--- config.mk ---
export PLATFORM = asap7
export DESIGN_NAME = rvc_asap_mem_dump
export DESIGN_NICKNAME = d
export VERILOG_FILES = /design/src/rtl/rvc_asap_mem_dump.sv
export SDC_FILE = /design/constraint.sdc
export NUM_CORES = 1
export LEC_CHECK = 0
export ABC_AREA = 1
export ABC_CLOCK_PERIOD_IN_PS = 210
export BUFFER_PORTS_ARGS = -buffer_cell BUFx2_ASAP7_75t_R
export CORE_ASPECT_RATIO = 0.7
export CORE_UTILIZATION = 55
export CORNER = BC
export DETAILED_ROUTE_END_ITERATION = 10
export PLACE_DENSITY_LB_ADDON = 0.3
export SLEW_MARGIN = 20
export SYNTH_ARGS = -nofsm -noshare
export SYNTH_HDL_FRONTEND = slang
export SYNTH_SLANG_ARGS = --single-unit
--- constraint.sdc ---
# times in ps, capacitances in fF
create_clock -name i_clock -period 210 [get_ports i_clock]
set_input_delay 31.5 -clock i_clock [delete_from_list [all_inputs] [get_ports i_clock]]
set_output_delay 31.5 -clock i_clock [all_outputs]
set_load 5 [all_outputs]
--- src/rtl/rvc_asap_mem_dump.sv ---
// rvc_asap_mem_dump: on EBREAK, streams the whole data memory out over valid/ready.
// Optional RVC_DUMP_SKIP_ZERO_EN: zero words other than the last are not sent.
module rvc_asap_mem_dump #(
    parameter logic [31:0] D_MEM_OFFSET = 32'h1000,
    parameter int          D_MEM_MSB    = 11,
    parameter logic [31:0] HALT_OPCODE  = 32'h00100073
) (
    input  logic        i_clock,
    input  logic        i_rst_n,
    input  logic [31:0] i_instruction,
    output logic        o_mem_rd_en,
    output logic [31:0] o_mem_rd_addr,
    input  logic [31:0] i_mem_rd_data,
    output logic        o_dump_valid,
    input  logic        i_dump_ready,
    output logic [31:0] o_dump_addr,
    output logic [31:0] o_dump_data,
    output logic        o_dump_last,
    output logic        o_busy,
    output logic        o_dump_done
);
    localparam logic [31:0] LAST_ADDR = 32'(D_MEM_OFFSET + (32'd1 << (D_MEM_MSB + 1)) - 32'd4);

    typedef enum logic [2:0] {IDLE, READ, CAPTURE, SEND, DONE} state_t;

    state_t      r_state;
    logic [31:0] r_cnt;
    logic        r_mem_rd_en;
    logic        r_dump_valid;
    logic [31:0] r_dump_addr;
    logic [31:0] r_dump_data;
    logic        r_dump_last;
    logic        r_busy;
    logic        r_done;
    logic        w_last;

    assign w_last        = r_cnt == LAST_ADDR;
    assign o_mem_rd_en   = r_mem_rd_en;
    assign o_mem_rd_addr = r_cnt;
    assign o_dump_valid  = r_dump_valid;
    assign o_dump_addr   = r_dump_addr;
    assign o_dump_data   = r_dump_data;
    assign o_dump_last   = r_dump_last;
    assign o_busy        = r_busy;
    assign o_dump_done   = r_done;

    always_ff @(posedge i_clock) begin
        if (!i_rst_n) begin
            r_state      <= IDLE;
            r_cnt        <= '0;
            r_mem_rd_en  <= 1'b0;
            r_dump_valid <= 1'b0;
            r_dump_addr  <= '0;
            r_dump_data  <= '0;
            r_dump_last  <= 1'b0;
            r_busy       <= 1'b0;
            r_done       <= 1'b0;
        end else begin
            case (r_state)
                IDLE: if (i_instruction == HALT_OPCODE) begin
                    r_state     <= READ;
                    r_cnt       <= D_MEM_OFFSET;
                    r_mem_rd_en <= 1'b1;
                    r_busy      <= 1'b1;
                end
                READ: begin
                    r_mem_rd_en <= 1'b0;
                    r_state     <= CAPTURE;
                end
                CAPTURE:
`ifdef RVC_DUMP_SKIP_ZERO_EN
                    if (i_mem_rd_data == 32'h0 && !w_last) begin
                        r_cnt       <= r_cnt + 32'd4;
                        r_mem_rd_en <= 1'b1;
                        r_state     <= READ;
                    end else
`endif
                    begin
                        r_dump_data  <= i_mem_rd_data;
                        r_dump_addr  <= r_cnt;
                        r_dump_last  <= w_last;
                        r_dump_valid <= 1'b1;
                        r_state      <= SEND;
                    end
                SEND: if (i_dump_ready) begin
                    r_dump_valid <= 1'b0;
                    if (r_dump_last) begin
                        r_state <= DONE;
                        r_busy  <= 1'b0;
                        r_done  <= 1'b1;
                    end else begin
                        r_cnt       <= r_cnt + 32'd4;
                        r_mem_rd_en <= 1'b1;
                        r_state     <= READ;
                    end
                end
                DONE: r_state <= DONE;
                default: r_state <= IDLE;
            endcase
        end
    end
endmodule

--- asap7_excerpts/config.mk ---
# Excerpt of asap7/config.mk
# The design's config.mk overrides what is set with ?=.
export DONT_USE_CELLS          = *x1p*_ASAP7* *xp*_ASAP7*
export DONT_USE_CELLS          += SDF* ICG*
export PLACE_DENSITY ?= 0.60
export MIN_ROUTING_LAYER       ?= M2
export MIN_CLK_ROUTING_LAYER   ?= M4
export MAX_ROUTING_LAYER       ?= M7
--- asap7_excerpts/tech.lef ---
# Excerpt of asap7/lef/asap7_tech_1x_201209.lef
LAYER M2
  TYPE ROUTING ;
  DIRECTION HORIZONTAL ;
  WIDTH 0.018 ;
  PITCH 0.045 0.036 ;
END M2
LAYER M3
  TYPE ROUTING ;
  DIRECTION VERTICAL ;
  PITCH 0.036 ;
  WIDTH 0.018 ;
END M3
LAYER M4
  TYPE ROUTING ;
  DIRECTION HORIZONTAL ;
  PITCH 0.048 ;
  WIDTH 0.024 ;
END M4
LAYER M5
  TYPE ROUTING ;
  DIRECTION VERTICAL ;
  PITCH 0.048 ;
  WIDTH 0.024 ;
END M5
LAYER M6
  TYPE ROUTING ;
  DIRECTION HORIZONTAL ;
  PITCH 0.064 ;
  WIDTH 0.032 ;
END M6
LAYER M7
  TYPE ROUTING ;
  DIRECTION VERTICAL ;
  PITCH 0.064 ;
  WIDTH 0.032 ;
  TYPE ROUTING ;
  DIRECTION VERTICAL ;
END M7
# Excerpt of asap7/lef/asap7sc7p5t_28_R_1x_220121a.lef
SITE asap7sc7p5t
  CLASS CORE ;
  SIZE 0.054 BY 0.270 ;
END asap7sc7p5t
--- asap7_excerpts/setRC.tcl ---
# Excerpt of asap7/setRC.tcl
# Resistance in kohm and capacitance in fF, per um of wire. Final timing uses extracted values instead.
set_layer_rc -layer M2 -resistance 4.62311E-02 -capacitance 1.84542E-01
set_layer_rc -layer M3 -resistance 3.63251E-02 -capacitance 1.53955E-01
set_layer_rc -layer M4 -resistance 2.03083E-02 -capacitance 1.89434E-01
set_layer_rc -layer M5 -resistance 1.93005E-02 -capacitance 1.71593E-01
set_layer_rc -layer M6 -resistance 1.18619E-02 -capacitance 1.76146E-01
set_layer_rc -layer M7 -resistance 1.25311E-02 -capacitance 1.47030E-01
set_wire_rc -signal -resistance 3.23151E-02 -capacitance 1.73323E-01
set_wire_rc -clock -resistance 5.13971E-02 -capacitance 1.44549E-01
--- asap7_excerpts/cells.lib ---
/* Parts of the Liberty data used for synthesis and timing (excerpt, values as in the source).
   Cells: for some kinds of gate, the type with the most instances after synthesis (run 1). Some
   cells of the worst setup path after synthesis (run 1) are included. Delay tables are given for
   some arcs of that path. Further tables are examples, with their first few index points only. All
   files have the units and conditions of the first. Everything else is left out. */
/* asap7/lib/NLDM/asap7sc7p5t_AO_RVT_FF_nldm_211120.lib.gz */
library (asap7sc7p5t_AO_RVT_FF_nldm_211120) {
  delay_model : table_lookup;
  capacitive_load_unit (1,ff);
  leakage_power_unit : "1pW";
  time_unit : "1ps";
  voltage_unit : "1V";
  nom_temperature : 0;
  nom_voltage : 0.77;
  operating_conditions (PVT_0P77V_0C) {
    process : 1;
    temperature : 0;
    voltage : 0.77;
  }
  lu_table_template (delay_template_7x7_x1) {
    variable_1 : input_net_transition;
    variable_2 : total_output_net_capacitance;
  }
  cell (AOI21x1_ASAP7_75t_R) {
    area : 0.11664;
    pin (Y) {
      direction : output;
      function : "(!A1 * !B) + (!A2 * !B)";
      timing () {
        related_pin : "A2";
        timing_sense : negative_unate;
        timing_type : combinational;
        cell_fall (delay_template_7x7_x1) {
          index_1 ("5, 10, 20, 40, 80, 160, 320");
          index_2 ("0.36, 0.72, 1.44, 2.88, 5.76, 11.52, 23.04");
          values ( \
            "5.28739, 6.04325, 7.53782, 10.4532, 16.2292, 27.7124, 50.6482", \
            "6.09042, 6.92913, 8.51255, 11.4528, 17.2284, 28.7081, 51.6415", \
            "7.27869, 8.257, 10.0469, 13.3079, 19.2672, 30.7599, 53.7138", \
            "8.80713, 10.0276, 12.2812, 16.0728, 22.8223, 34.6304, 57.8211", \
            "10.6259, 12.1806, 15.0858, 19.9442, 28.0086, 41.7777, 65.9898", \
            "12.4408, 14.5163, 18.3379, 24.6605, 35.0639, 52.0002, 79.5006", \
            "13.6855, 16.3585, 21.3921, 29.8121, 43.5337, 65.3478, 99.3846" \
          );
        }
      }
    }
    pin (A1) {
      direction : input;
      capacitance : 1.23979;
      rise_capacitance : 1.22328;
      fall_capacitance : 1.23979;
    }
    pin (A2) {
      direction : input;
      capacitance : 1.08977;
      rise_capacitance : 1.08884;
      fall_capacitance : 1.08977;
    }
    pin (B) {
      direction : input;
      capacitance : 1.24162;
      rise_capacitance : 1.24162;
      fall_capacitance : 1.23913;
    }
  }
}
/* asap7/lib/NLDM/asap7sc7p5t_INVBUF_RVT_FF_nldm_220122.lib.gz */
library (asap7sc7p5t_INVBUF_RVT_FF_nldm_211120) {
  cell (INVx1_ASAP7_75t_R) {
    area : 0.04374;
    leakage_power () {
      value : 32.6162;
    }
    pin (Y) {
      direction : output;
      function : "!A";
    }
    pin (A) {
      direction : input;
      capacitance : 0.683716;
      rise_capacitance : 0.683678;
      fall_capacitance : 0.683716;
    }
  }
}
/* asap7/lib/NLDM/asap7sc7p5t_OA_RVT_FF_nldm_211120.lib.gz */
library (asap7sc7p5t_OA_RVT_FF_nldm_211120) {
  power_lut_template (power_template_7x7_x1) {
    variable_1 : input_transition_time;
    variable_2 : total_output_net_capacitance;
  }
  cell (OA21x2_ASAP7_75t_R) {
    area : 0.10206;
    leakage_power () {
      value : 118.393;
    }
    pin (Y) {
      direction : output;
      function : "(A1 * B) + (A2 * B)";
      internal_power () {
        related_pin : "B";
        when : "(!A1 * A2)";
        rise_power (power_template_7x7_x1) {
          index_1 ("5, 10");
          index_2 ("1.44, 2.88");
          values ( \
            "0.2211, 0.231332", \
            "0.215092, 0.224645" \
          );
        }
      }
    }
    pin (A1) {
      direction : input;
      capacitance : 0.618357;
      rise_capacitance : 0.61012;
      fall_capacitance : 0.618357;
    }
    pin (A2) {
      direction : input;
      capacitance : 0.64849;
      rise_capacitance : 0.64849;
      fall_capacitance : 0.648421;
    }
    pin (B) {
      direction : input;
      capacitance : 0.636321;
      rise_capacitance : 0.636321;
      fall_capacitance : 0.629252;
    }
  }
}
/* asap7/lib/NLDM/asap7sc7p5t_SIMPLE_RVT_FF_nldm_211120.lib.gz */
library (asap7sc7p5t_SIMPLE_RVT_FF_nldm_250407) {
  lu_table_template (delay_template_7x7) {
    variable_1 : input_net_transition;
    variable_2 : total_output_net_capacitance;
  }
  cell (NAND2x2_ASAP7_75t_R) {
    area : 0.1458;
    pin (Y) {
      direction : output;
      function : "(!A) + (!B)";
      timing () {
        related_pin : "B";
        timing_sense : negative_unate;
        timing_type : combinational;
        cell_rise (delay_template_7x7) {
          index_1 ("5, 10, 20, 40, 80, 160, 320");
          index_2 ("1.44, 2.88, 5.76, 11.52, 23.04, 46.08, 92.16");
          values ( \
            "6.34255, 8.44249, 12.4331, 20.1678, 35.4578, 65.9191, 126.773", \
            "7.92297, 10.0419, 14.0515, 21.8378, 37.182, 67.673, 128.519", \
            "10.1703, 12.9648, 17.418, 25.23, 40.6147, 71.1516, 132.055", \
            "13.4707, 17.103, 22.9483, 32.1045, 47.5638, 78.1597, 139.102", \
            "18.4065, 23.1983, 30.8732, 42.9056, 61.3501, 92.3147, 153.208", \
            "26.0384, 32.2279, 42.4121, 58.3301, 82.613, 119.963, 181.664", \
            "38.362, 46.5426, 59.8287, 80.7345, 113.105, 162.384, 237.035" \
          );
        }
      }
    }
    pin (A) {
      direction : input;
      capacitance : 2.09909;
      rise_capacitance : 2.09909;
      fall_capacitance : 2.03619;
    }
    pin (B) {
      direction : input;
      capacitance : 2.22176;
      rise_capacitance : 2.21795;
      fall_capacitance : 2.22176;
    }
  }
  cell (NOR2x1_ASAP7_75t_R) {
    area : 0.08748;
    pin (Y) {
      direction : output;
      function : "(!A * !B)";
      timing () {
        related_pin : "B";
        timing_sense : negative_unate;
        timing_type : combinational;
        cell_fall (delay_template_7x7) {
          index_1 ("5, 10, 20, 40, 80, 160, 320");
          index_2 ("0.72, 1.44, 2.88, 5.76, 11.52, 23.04, 46.08");
          values ( \
            "5.76459, 7.58798, 11.061, 17.8188, 31.1867, 57.8425, 111.108", \
            "7.09374, 9.07232, 12.5792, 19.3799, 32.7821, 59.4597, 112.744", \
            "8.81029, 11.4265, 15.6103, 22.5113, 35.9617, 62.696, 115.993", \
            "11.1162, 14.5169, 20.0074, 28.5541, 42.3803, 69.1332, 122.453", \
            "14.1667, 18.6409, 25.8586, 37.1815, 54.4579, 82.1005, 135.469", \
            "18.2503, 24.149, 33.5791, 48.4299, 71.3225, 106.142, 161.47", \
            "23.5388, 31.4111, 43.8414, 63.4648, 93.5587, 139.744, 209.659" \
          );
        }
      }
    }
    pin (A) {
      direction : input;
      capacitance : 1.08944;
      rise_capacitance : 1.05275;
      fall_capacitance : 1.08944;
    }
    pin (B) {
      direction : input;
      capacitance : 1.10419;
      rise_capacitance : 1.10419;
      fall_capacitance : 1.10223;
    }
  }
}
/* asap7/lib/NLDM/asap7sc7p5t_SEQ_RVT_FF_nldm_220123.lib */
library (asap7sc7p5t_SEQ_RVT_FF_nldm_220123) {
  power_lut_template (passive_power_template_7x1) {
    variable_1 : input_transition_time;
  }
  cell (DFFHQNx1_ASAP7_75t_R) {
    area : 0.2916;
    leakage_power () {
      value : 150.698;
    }
    pin (QN) {
      direction : output;
      function : "IQN";
    }
    pin (CLK) {
      direction : input;
      capacitance : 0.52201;
      rise_capacitance : 0.517449;
      fall_capacitance : 0.52201;
      internal_power () {
        when : "(!D * !QN)";
        fall_power (passive_power_template_7x1) {
          index_1 ("5, 10");
          values ( \
            "0.729938, 0.724046" \
          );
        }
      }
    }
    pin (D) {
      direction : input;
      capacitance : 0.62135;
      rise_capacitance : 0.62135;
      fall_capacitance : 0.619256;
    }
    ff (IQN,IQNN) {
      clocked_on : "CLK";
      next_state : "!D";
    }
  }
}
; ---- Yosys cells after proc, flatten, opt, wreduce, memory -nomap -nowiden
; Index checks and enable logic that the tools add are counted.
[op_classes]
n_eq_ne = 10
add_sub_neg = 1
n_mux = 17
n_reduce_logical = 10
[op_table]
columns = operator, n
row1 = 32-bit two-way mux, 3
row2 = 32-bit one-hot mux with 2 select lines, 1
row3 = 32-bit by 3-bit adder with 32-bit output (second input constant), 1
row4 = 32-bit by 13-bit equality test with 1-bit output (second input constant), 1
row5 = 32-bit by 21-bit equality test with 1-bit output (second input constant), 1
row6 = 3-bit one-hot mux with 5 select lines, 1
row7 = 4-bit AND reduction, 3
row8 = 3-bit two-way mux, 3
row9 = 2-bit != test (second input constant), 4
row10 = 3-bit by 2-bit equality test with 1-bit output (second input constant), 2
row11 = 1-bit two-way mux, 6
row12 = 1-bit one-hot mux with 2 select lines, 2
row13 = 2-bit AND reduction, 2
row14 = 2-bit nonzero test, 2
row15 = 3-bit by 1-bit equality test with 1-bit output (second input constant), 1
row16 = 3-bit equality test (second input constant), 1
row17 = 3-bit logical NOT, 1
row18 = 1-bit one-hot mux with 3 select lines, 1
row19 = 3-bit AND reduction, 1
row20 = 3-bit nonzero test, 1
[word_totals]
elab_cells = 47
output_inout_bits = 101
inputBits = 67
reg_bits = 104

; ---- Depth between registers and ports, before layout
; Gate-level depths: netlist (run 1).
[logic_depth]
word_depth = 4
depth_mapped = 10
ltp_nobuf = 9

; ---- Worst setup path after synthesis (run 1)
; No wires, ideal clock.
[synth_path]
path_type = register to register
startpoint = register r_cnt[2] (netlist: o_mem_rd_addr[2])
endpoint = register r_cnt[16] (netlist: o_mem_rd_addr[16])
arrival_time_ps = 176.9
setup_time_ps = 11.6
setup_slack_ps = 21.4
synth_period_minus_slack_ps = 188.6
stages_incl_launch_ff = 10
path_buffers = 0
required_ps = 198.4
cell_sequence = DFFHQNx1 NOR2x2 NAND2x2 NOR2x2 NAND2x2 NOR2x1 NAND2x1 AOI21x1 NAND2x1 AOI21x1
[synth_between]
elab_chain_len = 4
[synth_rtl]
columns = element, line
row1 = from (decl), 27  ; logic [31:0] r_cnt;
row2 = from (signal assigned), 92  ; r_cnt <= r_cnt + 32'd4;
row3 = 32-bit by 3-bit adder with 32-bit output, 92
row4 = 32-bit two-way mux, 87  ; if (r_dump_last) begin
row5 = 32-bit two-way mux, 85  ; SEND: if (i_dump_ready) begin
row6 = 32-bit one-hot mux with 2 select lines, 59  ; case (r_state)
; No other way between the ends. The select of a mux whose other input is x is not followed.
; A chain may end at the register's enable or synchronous reset.

; ---- Final worst setup path (run 1)
[layout_path]
startpoint = register r_state[0]
endpoint = register r_cnt[7] (netlist: o_mem_rd_addr[7])
[layout_between]
elab_chain_len = 3
elab_cells_between_ends = 8
classes_between = 4 x eq/ne / 1 x mux / 3 x reduce/logical
[layout_rtl]
columns = element, line
row1 = from (decl), 26  ; state_t r_state;
row2 = from (signal assigned), 49  ; r_state <= IDLE;
row3 = from (signal assigned), 61  ; r_state <= READ;
row4 = from (signal assigned), 68  ; r_state <= CAPTURE;
row5 = 3-bit by 2-bit equality test with 1-bit output / 3-bit logical NOT (equally long branches), 59
row6 = 2-bit != test (no line) / 2-bit nonzero test (equally long branches), -
row7 = 4-bit AND reduction (no line), -
; Several ways; a longest one is shown, not always the timed one.

; ---- The excerpt's cells in the synthesized netlist (run 1)
[synth_cell_usage]
columns = lib_cell, n, area_um2
row1 = OA21x2, 128, 13.064
row2 = INVx1, 113, 4.943
row3 = DFFHQNx1, 100, 29.160
row4 = NOR2x1, 70, 6.124
row5 = AOI21x1, 45, 5.249
row6 = NAND2x2, 4, 0.583
row7 = other types (25), 237, 24.086
row8 = all cells, 697, 83.208

; ---- Cell delays on the worst setup path before layout (run 1)
; No wires, ideal clock.
[synth_path_start]
path_type = register to register
launch_clock_arrival_ps = 0.0
[synth_path_arcs]
columns = lib_cell, arc, edges, in_slew_ps, fanout, output_load_fF, cell_delay_ps, out_arrival_ps
row1 = DFFHQNx1, CLK to QN, rise to rise, 0.0, 4, 4.29, 45.4, 45.4
row2 = NOR2x2, A to Y, rise to fall, 33.8, 4, 4.77, 18.7, 64.1
row3 = NAND2x2, A to Y, fall to rise, 21.7, 6, 9.07, 23.8, 87.9
row4 = NOR2x2, A to Y, rise to fall, 34.1, 3, 5.44, 19.8, 107.8
row5 = NAND2x2, B to Y, fall to rise, 23.4, 4, 3.64, 14.9, 122.7
row6 = NOR2x1, B to Y, rise to fall, 19.6, 2, 2.44, 14.2, 136.9
row7 = NAND2x1, B to Y, fall to rise, 18.2, 1, 1.22, 11.5, 148.4
row8 = AOI21x1, A1 to Y, rise to fall, 19.0, 1, 1.05, 10.3, 158.7
row9 = NAND2x1, A to Y, fall to rise, 12.5, 1, 1.09, 11.2, 169.9
row10 = AOI21x1, A2 to Y, rise to fall, 12.9, 1, 0.62, 7.1, 176.9
[synth_path_end]
arrival_time_ps = 176.9
required_ps = 198.4
setup_slack_ps = 21.4

==> results.yml, run 1 <==
synthesis:
  synth_seq_cells: 100
  ys_seq_area_frac: 0.350
  yosysWarnings: 1
  synth_area_leaders: "DFFHQNx1 35%, OA21x2 16%, NAND2x1 7.9%"
  synthArstFlopShare: 0
  syn_area_um2: 83.2
  yosysUniqueCellTypes: 31
  synthFlopType: "DFFHQNx1"
  yosys.area.top_type: "DFFHQNx1"
  syn_avg_cell_area_um2: 0.119
  syn_inst: 697
  netlist.area_leader.share: 0.350
setup_path:
  criticalPathCategory: "reg2reg"
  cp_max_fo: 14
  end_kind: "flip-flop"
  start_kind: "flip-flop"
  required_ps: 248
  arrival_ps: 244
cts:
  clock_latency_ps: 51
  cts_root_buf: "BUFx4"
  clockBufferDepth: 2
  cts_htree_levels: 3
  clkTransAtPathRegs_ps: 24
  cts_tree: "done"
  cts_num_sinks: 100
  cts_made_buffers: 9
place:
  dp.cells: 922
  gp_congestion: 0.574
  pre_cts_slack_ps: 7.95
  port_buffers: 163
  hpwl_mm: 1.46
final_layout:
  final_util: 0.695
  area_growth_pct: 22.1
  stdcell_count: 970
  diodes: 0
  drive_gt1_frac: 0.453
  finalNetCount: 959
floorplanning:
  die_y_um: 12.3
  die_x_um: 16.7
  coreArea_um2: 146
  ioPinCount: 168
  rows: 37
  start_util: 0.569
  die_area_um2: 205
global_route:
  grt_pass1_vias: 6310
  grt_pass1_wl_mm: 3.05
  gr-total-overflow: 0
  grt_use_total: 0.115
  grt_max_degree: 48
sta:
  max_freq_mhz: 4860
  fin_setup_tns_ps: 0
  fin_crit_ps: 206
  clock_skew_ps: 3.61
  relSlewSlack: 0.721
  slew_viol_final: 0
  setup_violations: 0
  hold_violations: 0
  setup_slack_ps: 4.32
  rsz0062_at_grt: "no"
  whs_ps: 2.12
  tightest_slew_ps: 89.4
  final.period_utilization: 0.979
job:
  drv_cap: 0
drt:
  drt_first_pass_iters: 4
  drt_iter0_drc: 96
  drcViolationCount: 0
  drt-vias-per-instance: 6.78
  vias: 6579
  routed_wirelength_mm: 1.91
  ant_nets: 0
  routedWlPerCell_um: 1.97
min_path:
  hold_class: "in2reg"
pwr:
  cellPowerDensity_nw_per_um2: 17700
  p_leak_nw: 70.3
  ir_drop_mv: 6.48
run_status:
  status: "finished, final reports clean"
layer usage:
metal,vias up,global-route usage,wire (um)
M3,482,0.217,860
M2,3413,0.278,733
M7,-,0,0
M4,105,0.0368,244
M6,0,0,0
M5,0,0.0301,73
M1,2579,-,-
sequential cells by signal, summed over array words and instances, names as in the netlist:
name	count
o_mem_rd_addr	30
o_dump_data	32
o_dump_last	1
o_mem_rd_en	1
o_dump_done	1
o_dump_valid	1
o_busy	1
r_state	3
o_dump_addr	30
per-stage QoR:
stage	instance area [um^2]	total power [W]
after floorplan	83.3	0.00120
after global placement	96.8	0.00129
after detailed placement	96.8	0.00130
after CTS	102	0.00180
after global routing	102	0.00184
final	102	0.00180
final cells by class:
| cell class | count | area (um^2) |
|---|---|---|
| multi-input combinational | 437 | 45.5 |
| fill | 798 | 44.6 |
| sequential | 100 | 29.2 |
| timing repair buffer | 222 | 17.0 |
| inverter | 118 | 5.23 |
| tap | 74 | 2.16 |
| clock buffer | 12 | 1.82 |
| clock inverter | 3 | 0.583 |
| tie | 4 | 0.175 |
final timing paths:
path          startpoint               end  slack, ps  depth (start not counted)
max reg2reg   r_state[0]  o_mem_rd_addr[7]          4                          8
max           r_state[0]  o_mem_rd_addr[7]          4                          8
min              i_rst_n      o_dump_valid          2                          3
min reg2reg  o_mem_rd_en       o_mem_rd_en         38                          1
power by group:
part | switching (W) | leakage (nW) | total, W | internal [W]
clock | 0.000268 | 1.92 | 0.000514 | 0.000246
sequential | 0.0000174 | 16.5 | 0.000819 | 0.000801
combinational | 0.000273 | 51.9 | 0.000463 | 0.000190
kinds of logic (layout without fill, tap and decap cells):
family                    count (synthesis)  in the layout  share of synthesized area
AOI/OAI and AO/OA                       224            224                      0.290
xor gates and xnor gates                 14             14                     0.0275
buffers and inverters                   159            355                      0.103
DFF                                     100            100                      0.350
other                                     1              4                   0.000526
and+or+nand+nor                         199            199                      0.229
cells in the mapped netlist (4+ instances only):
cell type	number
NAND2x2	4
OAI21x1	42
AOI21x1	45
BUFx2	32
XOR2x2	11
NOR2x1	70
DFFHQNx1	100
AND3x1	12
NAND3x1	7
AND4x1	4
INVx1	113
NAND2x1	75
AND2x2	10
AO21x1	6
BUFx3	5
INVx2	5
OA21x2	128
NOR2x2	6
what timing repair did:
item / 4_1_cts / 5_1_grt
resized for setup: 0 / 1
setup buffers: 0 / 0
endpoints found under the setup margin: 0 / 10
endpoints found under the hold margin: 33 / 0
hold buffers: 33 / 0
cell usage in the layout, fill, tap and decap left out, types with 4 or more instances in the layout:
cell      count
NAND2x2       4
AND2x2       10
INVx2         5
BUFx4         9
TIELOx1       4
AOI21x1      45
OA21x2      128
NAND2x1      75
BUFx6f        7
DFFHQNx1    100
AND4x1        4
AO21x1        6
BUFx2       196
BUFx3        18
NOR2x1       70
INVx1       113
OAI21x1      42
NAND3x1       7
NOR2x2        6
AND3x1       12
XOR2x2       11
critical path, cell delays in order, from the launching register on:
cell,delay [ps]
DFFHQNx1,53
INVx2,16
AND3x1,28
NAND2x1,13
AND2x4,19
NOR2x2,9
BUFx3,27
NAND2x1,12
AOI21x1,10
No activity file was read; power rests on OpenSTA's default activity.
==> run 2, diff against run 1 <==
--- a/config.mk
+++ b/config.mk
@@ -6,7 +6,7 @@
 export NUM_CORES = 1
 export LEC_CHECK = 0
 export ABC_AREA = 1
-export ABC_CLOCK_PERIOD_IN_PS = 210
+export ABC_CLOCK_PERIOD_IN_PS = 190
 export BUFFER_PORTS_ARGS = -buffer_cell BUFx2_ASAP7_75t_R
 export CORE_ASPECT_RATIO = 0.7
 export CORE_UTILIZATION = 55
==> constraint.sdc (replaced) <==
# times in ps, capacitances in fF
create_clock -name i_clock -period 190 [get_ports i_clock]
set_input_delay 28.5 -clock i_clock [delete_from_list [all_inputs] [get_ports i_clock]]
set_output_delay 28.5 -clock i_clock [all_outputs]
set_load 5 [all_outputs]
==> run 2 against run 1 <==
Worst hold slack better by 0.31 ps. Sequential cell count stayed put. Register-to-register slack worse by 4 ps. Combinational power is 22% higher. Critical path depth is 1 higher. Cell area is 8.1% higher. First-iteration DRC count is 3.1% lower. Sequential power is 11% higher. Clock skew is 0.13 ps lower. Global-route usage is 0.50 points higher. Non-clock buffer count is 76 higher. Utilization is 5.6 points higher.
==> results.yml, run 2 (same netlist as run 1, synthesis figures left out) <==
drt:
  routedWlPerCell_um: 1.98
  drt-vias-per-instance: 6.67
  drt_first_pass_iters: 4
  ant_nets: 0
  m3_length_um: 961
  drcViolationCount: 0
  m4_length_um: 249
  routed_wirelength_mm: 2.07
  vias: 6981
  routedLengthm2_um: 778
  drt_iter0_drc: 93
setup_path:
  cp_max_fo: 4
  start_kind: "flip-flop"
  arrival_ps: 228
  required_ps: 228
  end_kind: "flip-flop"
  criticalPathCategory: "reg2reg"
pwr:
  p_seq_frac: 0.448
  p_leak_nw: 81.1
  cellPowerDensity_nw_per_um2: 18400
  clockPowerShare: 0.274
  ir_drop_mv: 6.52
  p_int_w: 0.00139
  comb_power_share: 0.279
  p_switching_w: 0.000634
  p_sw_frac: 0.313
global_route:
  grt_pass1_vias: 6602
  grt_max_degree: 47
  grt_use_total: 0.120
  grt_pass1_wl_mm: 3.20
  gr-total-overflow: 0
final_layout:
  finalNetCount: 1035
  diodes: 0
  finalInstanceArea_um2: 110
  largest_register_ffs: 32
  final_common_cell: "BUFx2"
  drive_gt1_frac: 0.513
  final_cell_mix: "208 x BUFx2, 128 x OA21x2, 106 x INVx1"
  nFillCells: 729
  area_growth_pct: 32.0
sta:
  rsz0062_at_grt: "yes"
  fin_setup_tns_ps: 0
  tightest_slew_ps: 71.9
  max_freq_mhz: 5270
  hold_violations: 0
  fin_crit_ps: 190
  whs_ps: 2.42
  setup_violations: 0
  clock_skew_ps: 3.49
  relSlewSlack: 0.775
  final.period_utilization: 0.998
  slew_viol_final: 0
floorplanning:
  die_y_um: 12.3
  ioPinCount: 168
  start_util: 0.569
  coreArea_um2: 146
  rows: 37
  die_x_um: 16.7
  die_area_um2: 205
place:
  port_buffers: 163
  hpwl_mm: 1.51
  dpl_cell_area_um2: 100
  gp_congestion: 0.605
min_path:
  hold_class: "in2reg"
cts:
  cts_made_buffers: 9
  cts_root_buf: "BUFx4"
  cts_htree_levels: 3
  clkTransAtPathRegs_ps: 23
  cts_tree: "done"
  clockBufferDepth: 2
  cts_num_sinks: 100
  clock_latency_ps: 51
job:
  drv_cap: 0
run_status:
  status: "finished, final reports clean"
## run 2: changes by cell type in the layout (fill, tap and decap cells not counted), sizes merged
cell     previous run  this run
BUF               234       311
INV               120       118
CKINVDC             1         3
## run 2: per-layer routing
layer | vias to the layer above | part of all wire | GRT usage
M1 | 2733 | - | -
M2 | 3651 | 0.38 | 0.287
M3 | 489 | 0.46 | 0.230
M4 | 108 | 0.12 | 0.0346
M5 | 0 | 0.040 | 0.0342
M6 | 0 | 0 | 0
M7 | - | 0 | 0
## run 2: worst paths after layout
kind,startpoint,endpoint,slack [ps],cells after the start
setup reg to reg,o_mem_rd_addr[13],o_mem_rd_addr[23],0.4,9
hold reg to reg,o_mem_rd_en,o_mem_rd_en,38,1
hold / removal,i_mem_rd_data[29],o_dump_data[29],2,3
setup / recovery,o_mem_rd_addr[13],o_mem_rd_addr[23],0.4,9
## run 2: final cells by class
| type | count | area, um^2 | area share |
|---|---|---|---|
| multi-input combinational | 437 | 45.8 | 0.417 |
| sequential | 100 | 29.2 | 0.266 |
| timing repair buffer | 298 | 24.3 | 0.221 |
| inverter | 118 | 5.35 | 0.0487 |
| tap | 74 | 2.16 | 0.0196 |
| clock buffer | 13 | 1.78 | 0.0162 |
| clock inverter | 3 | 0.991 | 0.00903 |
| tie | 4 | 0.175 | 0.00159 |
## run 2: what timing repair did
item	4_1_cts	5_1_grt
hold endpoints to repair	33	18
gates cloned	1	1
setup buffers	8	13
hold buffers	34	18
pin swaps	1	6
gates resized for setup	7	30
setup endpoints to repair	34	48
## run 2: critical path, cell delays in order, from the launching register on
cell      delay (ps)
DFFHQNx1          50
NOR2x1            17
NAND2x1           20
NOR2x1            16
NAND2x1           19
BUFx3             18
OAI21x1            8
AOI21x1           10
NAND2x1            8
AOI21x1            9
## run 2: power by group through the flow
stage          registers, W  logic, W  clock network (W)
6_report           0.000907  0.000564           0.000555
2_1_floorplan      0.000937  0.000385                  0
4_1_cts            0.000906  0.000539           0.000557
3_5_place_dp       0.000940  0.000504                  0
3_3_place_gp       0.000939  0.000499                  0
5_1_grt            0.000909  0.000583           0.000580
## run 2: stage by stage
| step | setup slack [ps] | total power, W | utilization | instances |
|---|---|---|---|---|
| 2_1_floorplan | 1.42 | 0.00132 | - | 700 |
| 3_3_place_gp | 3.41 | 0.00144 | 0.684 | 956 |
| 3_5_place_dp | 1.03 | 0.00144 | 0.684 | 956 |
| 4_1_cts | 0.383 | 0.00200 | 0.727 | 1015 |
| 5_1_grt | -4.70 | 0.00207 | 0.751 | 1047 |
| 6_report | 0.402 | 0.00203 | 0.751 | 1047 |
==> run 3, diff against run 2 <==
--- a/config.mk
+++ b/config.mk
@@ -5,15 +5,14 @@
 export SDC_FILE = /design/constraint.sdc
 export NUM_CORES = 1
 export LEC_CHECK = 0
-export ABC_AREA = 1
 export ABC_CLOCK_PERIOD_IN_PS = 190
 export BUFFER_PORTS_ARGS = -buffer_cell BUFx2_ASAP7_75t_R
 export CORE_ASPECT_RATIO = 0.7
-export CORE_UTILIZATION = 55
+export CORE_UTILIZATION = 52
 export CORNER = BC
 export DETAILED_ROUTE_END_ITERATION = 10
 export PLACE_DENSITY_LB_ADDON = 0.3
-export SLEW_MARGIN = 20
+export SLEW_MARGIN = 25
 export SYNTH_ARGS = -nofsm -noshare
 export SYNTH_HDL_FRONTEND = slang
 export SYNTH_SLANG_ARGS = --single-unit
==> constraint.sdc (replaced) <==
# times in ps, capacitances in fF
create_clock -name i_clock -period 190 [get_ports i_clock]
set_input_delay 28.5 -clock i_clock [delete_from_list [all_inputs] [get_ports i_clock]]
set_output_delay 28.5 -clock i_clock [all_outputs]
set_load 2 [all_outputs]
==> run 3 against run 2 <==
The run now ends with setup timing unresolved. Clock power is 6.5% lower. Synthesized cell count is 21% lower. Final cell count is 19% lower. Global-route usage is 1.3 points lower. Clock skew is 0.75 ps higher. Largest cell class unchanged. Critical path type unchanged. Setup slack worse by 32 ps. Critical path depth is 3 lower. Synthesized area is 19% lower. Utilization is 5.0 points lower. Via count is 16% lower.
==> results.yml, run 3 <==
final_layout:
  diodes: 0
  drive_gt1_frac: 0.527
  multi_input_area_um2: 30.7
  area_growth_pct: 33.1
  finalNetCount: 842
  nFillCells: 633
  final_common_cell: "BUFx2"
  final_cell_mix: "164 x BUFx2, 106 x INVx1, 98 x DFFHQNx1"
  ff_latch_area_um2: 29.2
  largest_register_ffs: 32
setup_path:
  end_kind: "flip-flop"
  cp_top_family: "simple AND/OR/NAND/NOR gates"
  slowest_stage: "OR5x2"
  arrival_ps: 272
  reg2regPathDepth: 6
  cp_num_cells: 6
  critPathBufInv: 0
  criticalPathCategory: "reg2reg"
  cp_max_fo: 6
  critPathLaunch: "o_mem_rd_addr[2]"
  start_kind: "flip-flop"
  reg2reg_from: "o_mem_rd_addr[2]"
  max_stage_delay_ps: 42
  required_ps: 241
  crit_chain: "OR5x2 -> OR4x2 -> OR3x2 -> OR5x1 -> AO21x1 -> AO32x1"
synthesis:
  synthArstFlopShare: 0
  syn_inst: 552
  syn_avg_cell_area_um2: 0.123
  synth_most_common_cell: "INVx1"
  yosysUniqueCellTypes: 29
  netlist.area_leader.share: 0.431
  synth_area_leaders: "DFFHQNx1 43%, OA211x2 13%, INVx1 7.1%"
  synth_seq_cells: 100
  yosysWarnings: 1
  ys_seq_area_frac: 0.431
  yosys.area.top_type: "DFFHQNx1"
  syn_area_um2: 67.7
  synth_commonest_cells: "110 x INVx1, 100 x DFFHQNx1, 75 x OA211x2"
  synthFlopType: "DFFHQNx1"
global_route:
  gr-total-overflow: 0
  grt_pass1_vias: 5609
  grt_use_total: 0.107
  grt_max_degree: 40
  grt_pass1_wl_mm: 2.56
floorplanning:
  die_y_um: 11.5
  start_util: 0.526
  rows: 35
  coreArea_um2: 129
  ioPinCount: 168
  die_x_um: 15.6
  die_area_um2: 181
cts:
  clockBufferDepth: 2
  cts_made_buffers: 9
  cts_root_buf: "BUFx4"
  cts_tree: "done"
  clkTransAtPathRegs_ps: 23
  clock_latency_ps: 51
  cts_htree_levels: 3
  cts_num_sinks: 100
pwr:
  clockPowerShare: 0.381
  p_int_w: 0.00103
  p_seq_frac: 0.578
  ir_drop_mv: 7.17
  p_switching_w: 0.000333
  p_leak_nw: 70.3
  cellPowerDensity_nw_per_um2: 15100
  comb_power_share: 0.041
  p_sw_frac: 0.245
min_path:
  hold_class: "in2reg"
  whs_path_depth: 4
  hp-start: "i_dump_ready"
sta:
  max_freq_mhz: 4520
  slew_viol_final: 0
  fin_setup_tns_ps: -489
  hold_violations: 0
  setup_slack_ps: -31.1
  final.period_utilization: 1.16
  rsz0062_at_grt: "yes"
  clock_skew_ps: 4.24
  setup_violations: 31
  tightest_slew_ps: 67.6
  relSlewSlack: 0.789
  whs_ps: 11.4
  fin_crit_ps: 221
place:
  hpwl_mm: 1.22
  port_buffers: 163
  gp_congestion: 0.571
drt:
  drt-vias-per-instance: 6.86
  drcViolationCount: 0
  m4_length_um: 243
  drt_iter0_drc: 115
  vias: 5833
  routedWlPerCell_um: 1.89
  drt_first_pass_iters: 4
  routed_wirelength_mm: 1.61
  ant_nets: 0
  routedLengthm2_um: 585
  m3_length_um: 714
run_status:
  status: "finished with violations"
  violations: "setup timing"
job:
  drv_cap: 0
run 3: cell count changes after synthesis, moves of 12 or more:
cell     delta
OA211x2    +73
NOR2x1     -56
AO21x1     +16
OA21x2    -119
OR2x2      +42
OAI21x1    -31
AO32x1     +12
NAND2x1    -42
AOI21x1    -40
OR4x1      +15
run 3: worst min-delay path, delay by kind of cell:
kind,cells,cell delay [ps]
AOI/OAI and AO/OA,2,20
buffers and inverters,1,14
and+or+nand+nor,1,12
run 3: kinds of logic (layout without fill, tap and decap cells):
family | count (synthesis) | after routing | share of synthesized area
simple gates | 159 | 160 | 0.219
buf+inv | 154 | 377 | 0.121
compound gates | 138 | 139 | 0.229
flops | 100 | 100 | 0.431
other cells | 1 | 4 | 0.000646
run 3: power by group through the flow:
stage	registers (W)	clock network, W	logic (W)
after floorplan	0.000820	0	0.0000224
after global placement	0.000820	0	0.0000539
after detailed placement	0.000820	0	0.0000547
after CTS	0.000787	0.000522	0.0000552
after global routing	0.000787	0.000544	0.0000586
final	0.000787	0.000519	0.0000561
run 3: per-stage QoR:
step	area, um^2	setup slack [ps]	std cells	total power (W)	utilization
2_1_floorplan	68.2	-46.6	555	0.000842	-
3_3_place_gp	85.6	-36.7	817	0.000874	0.666
3_5_place_dp	85.6	-40.6	817	0.000874	0.666
4_1_cts	89.2	-32.0	842	0.00136	0.694
5_1_grt	90.1	-34.9	850	0.00139	0.701
6_report	90.1	-31.1	850	0.00136	0.701
run 3: final cells by class:
class                      count  share of cell area
clock buffer                  11              0.0154
clock inverter                 5              0.0134
inverter                     110              0.0544
multi-input combinational    299               0.341
sequential                   100               0.324
tap                           70              0.0227
tie                            4             0.00194
timing repair buffer         251               0.227
run 3: repair_timing:
item                       CTS  global route
setup buffers                6             7
hold endpoints to repair     1             0
pin swaps                   18            21
setup endpoints to repair   31            31
cloned                       2             1
gates resized for setup      9             4
hold buffers                 1             0
run 3: routing by layer:
layer,global-route usage,part of all wire,vias up
M2,0.240,0.36,2995
M7,0,0,-
M5,0.0286,0.041,0
M6,0,0,0
M3,0.200,0.44,439
M1,-,-,2301
M4,0.0593,0.15,98
run 3: path summary, 6_finish.rpt:
path                             to  slack (ps)
setup / recovery  o_mem_rd_addr[28]         -31
hold / removal               o_busy          11
setup reg to reg  o_mem_rd_addr[28]         -31
hold reg to reg         o_mem_rd_en          37
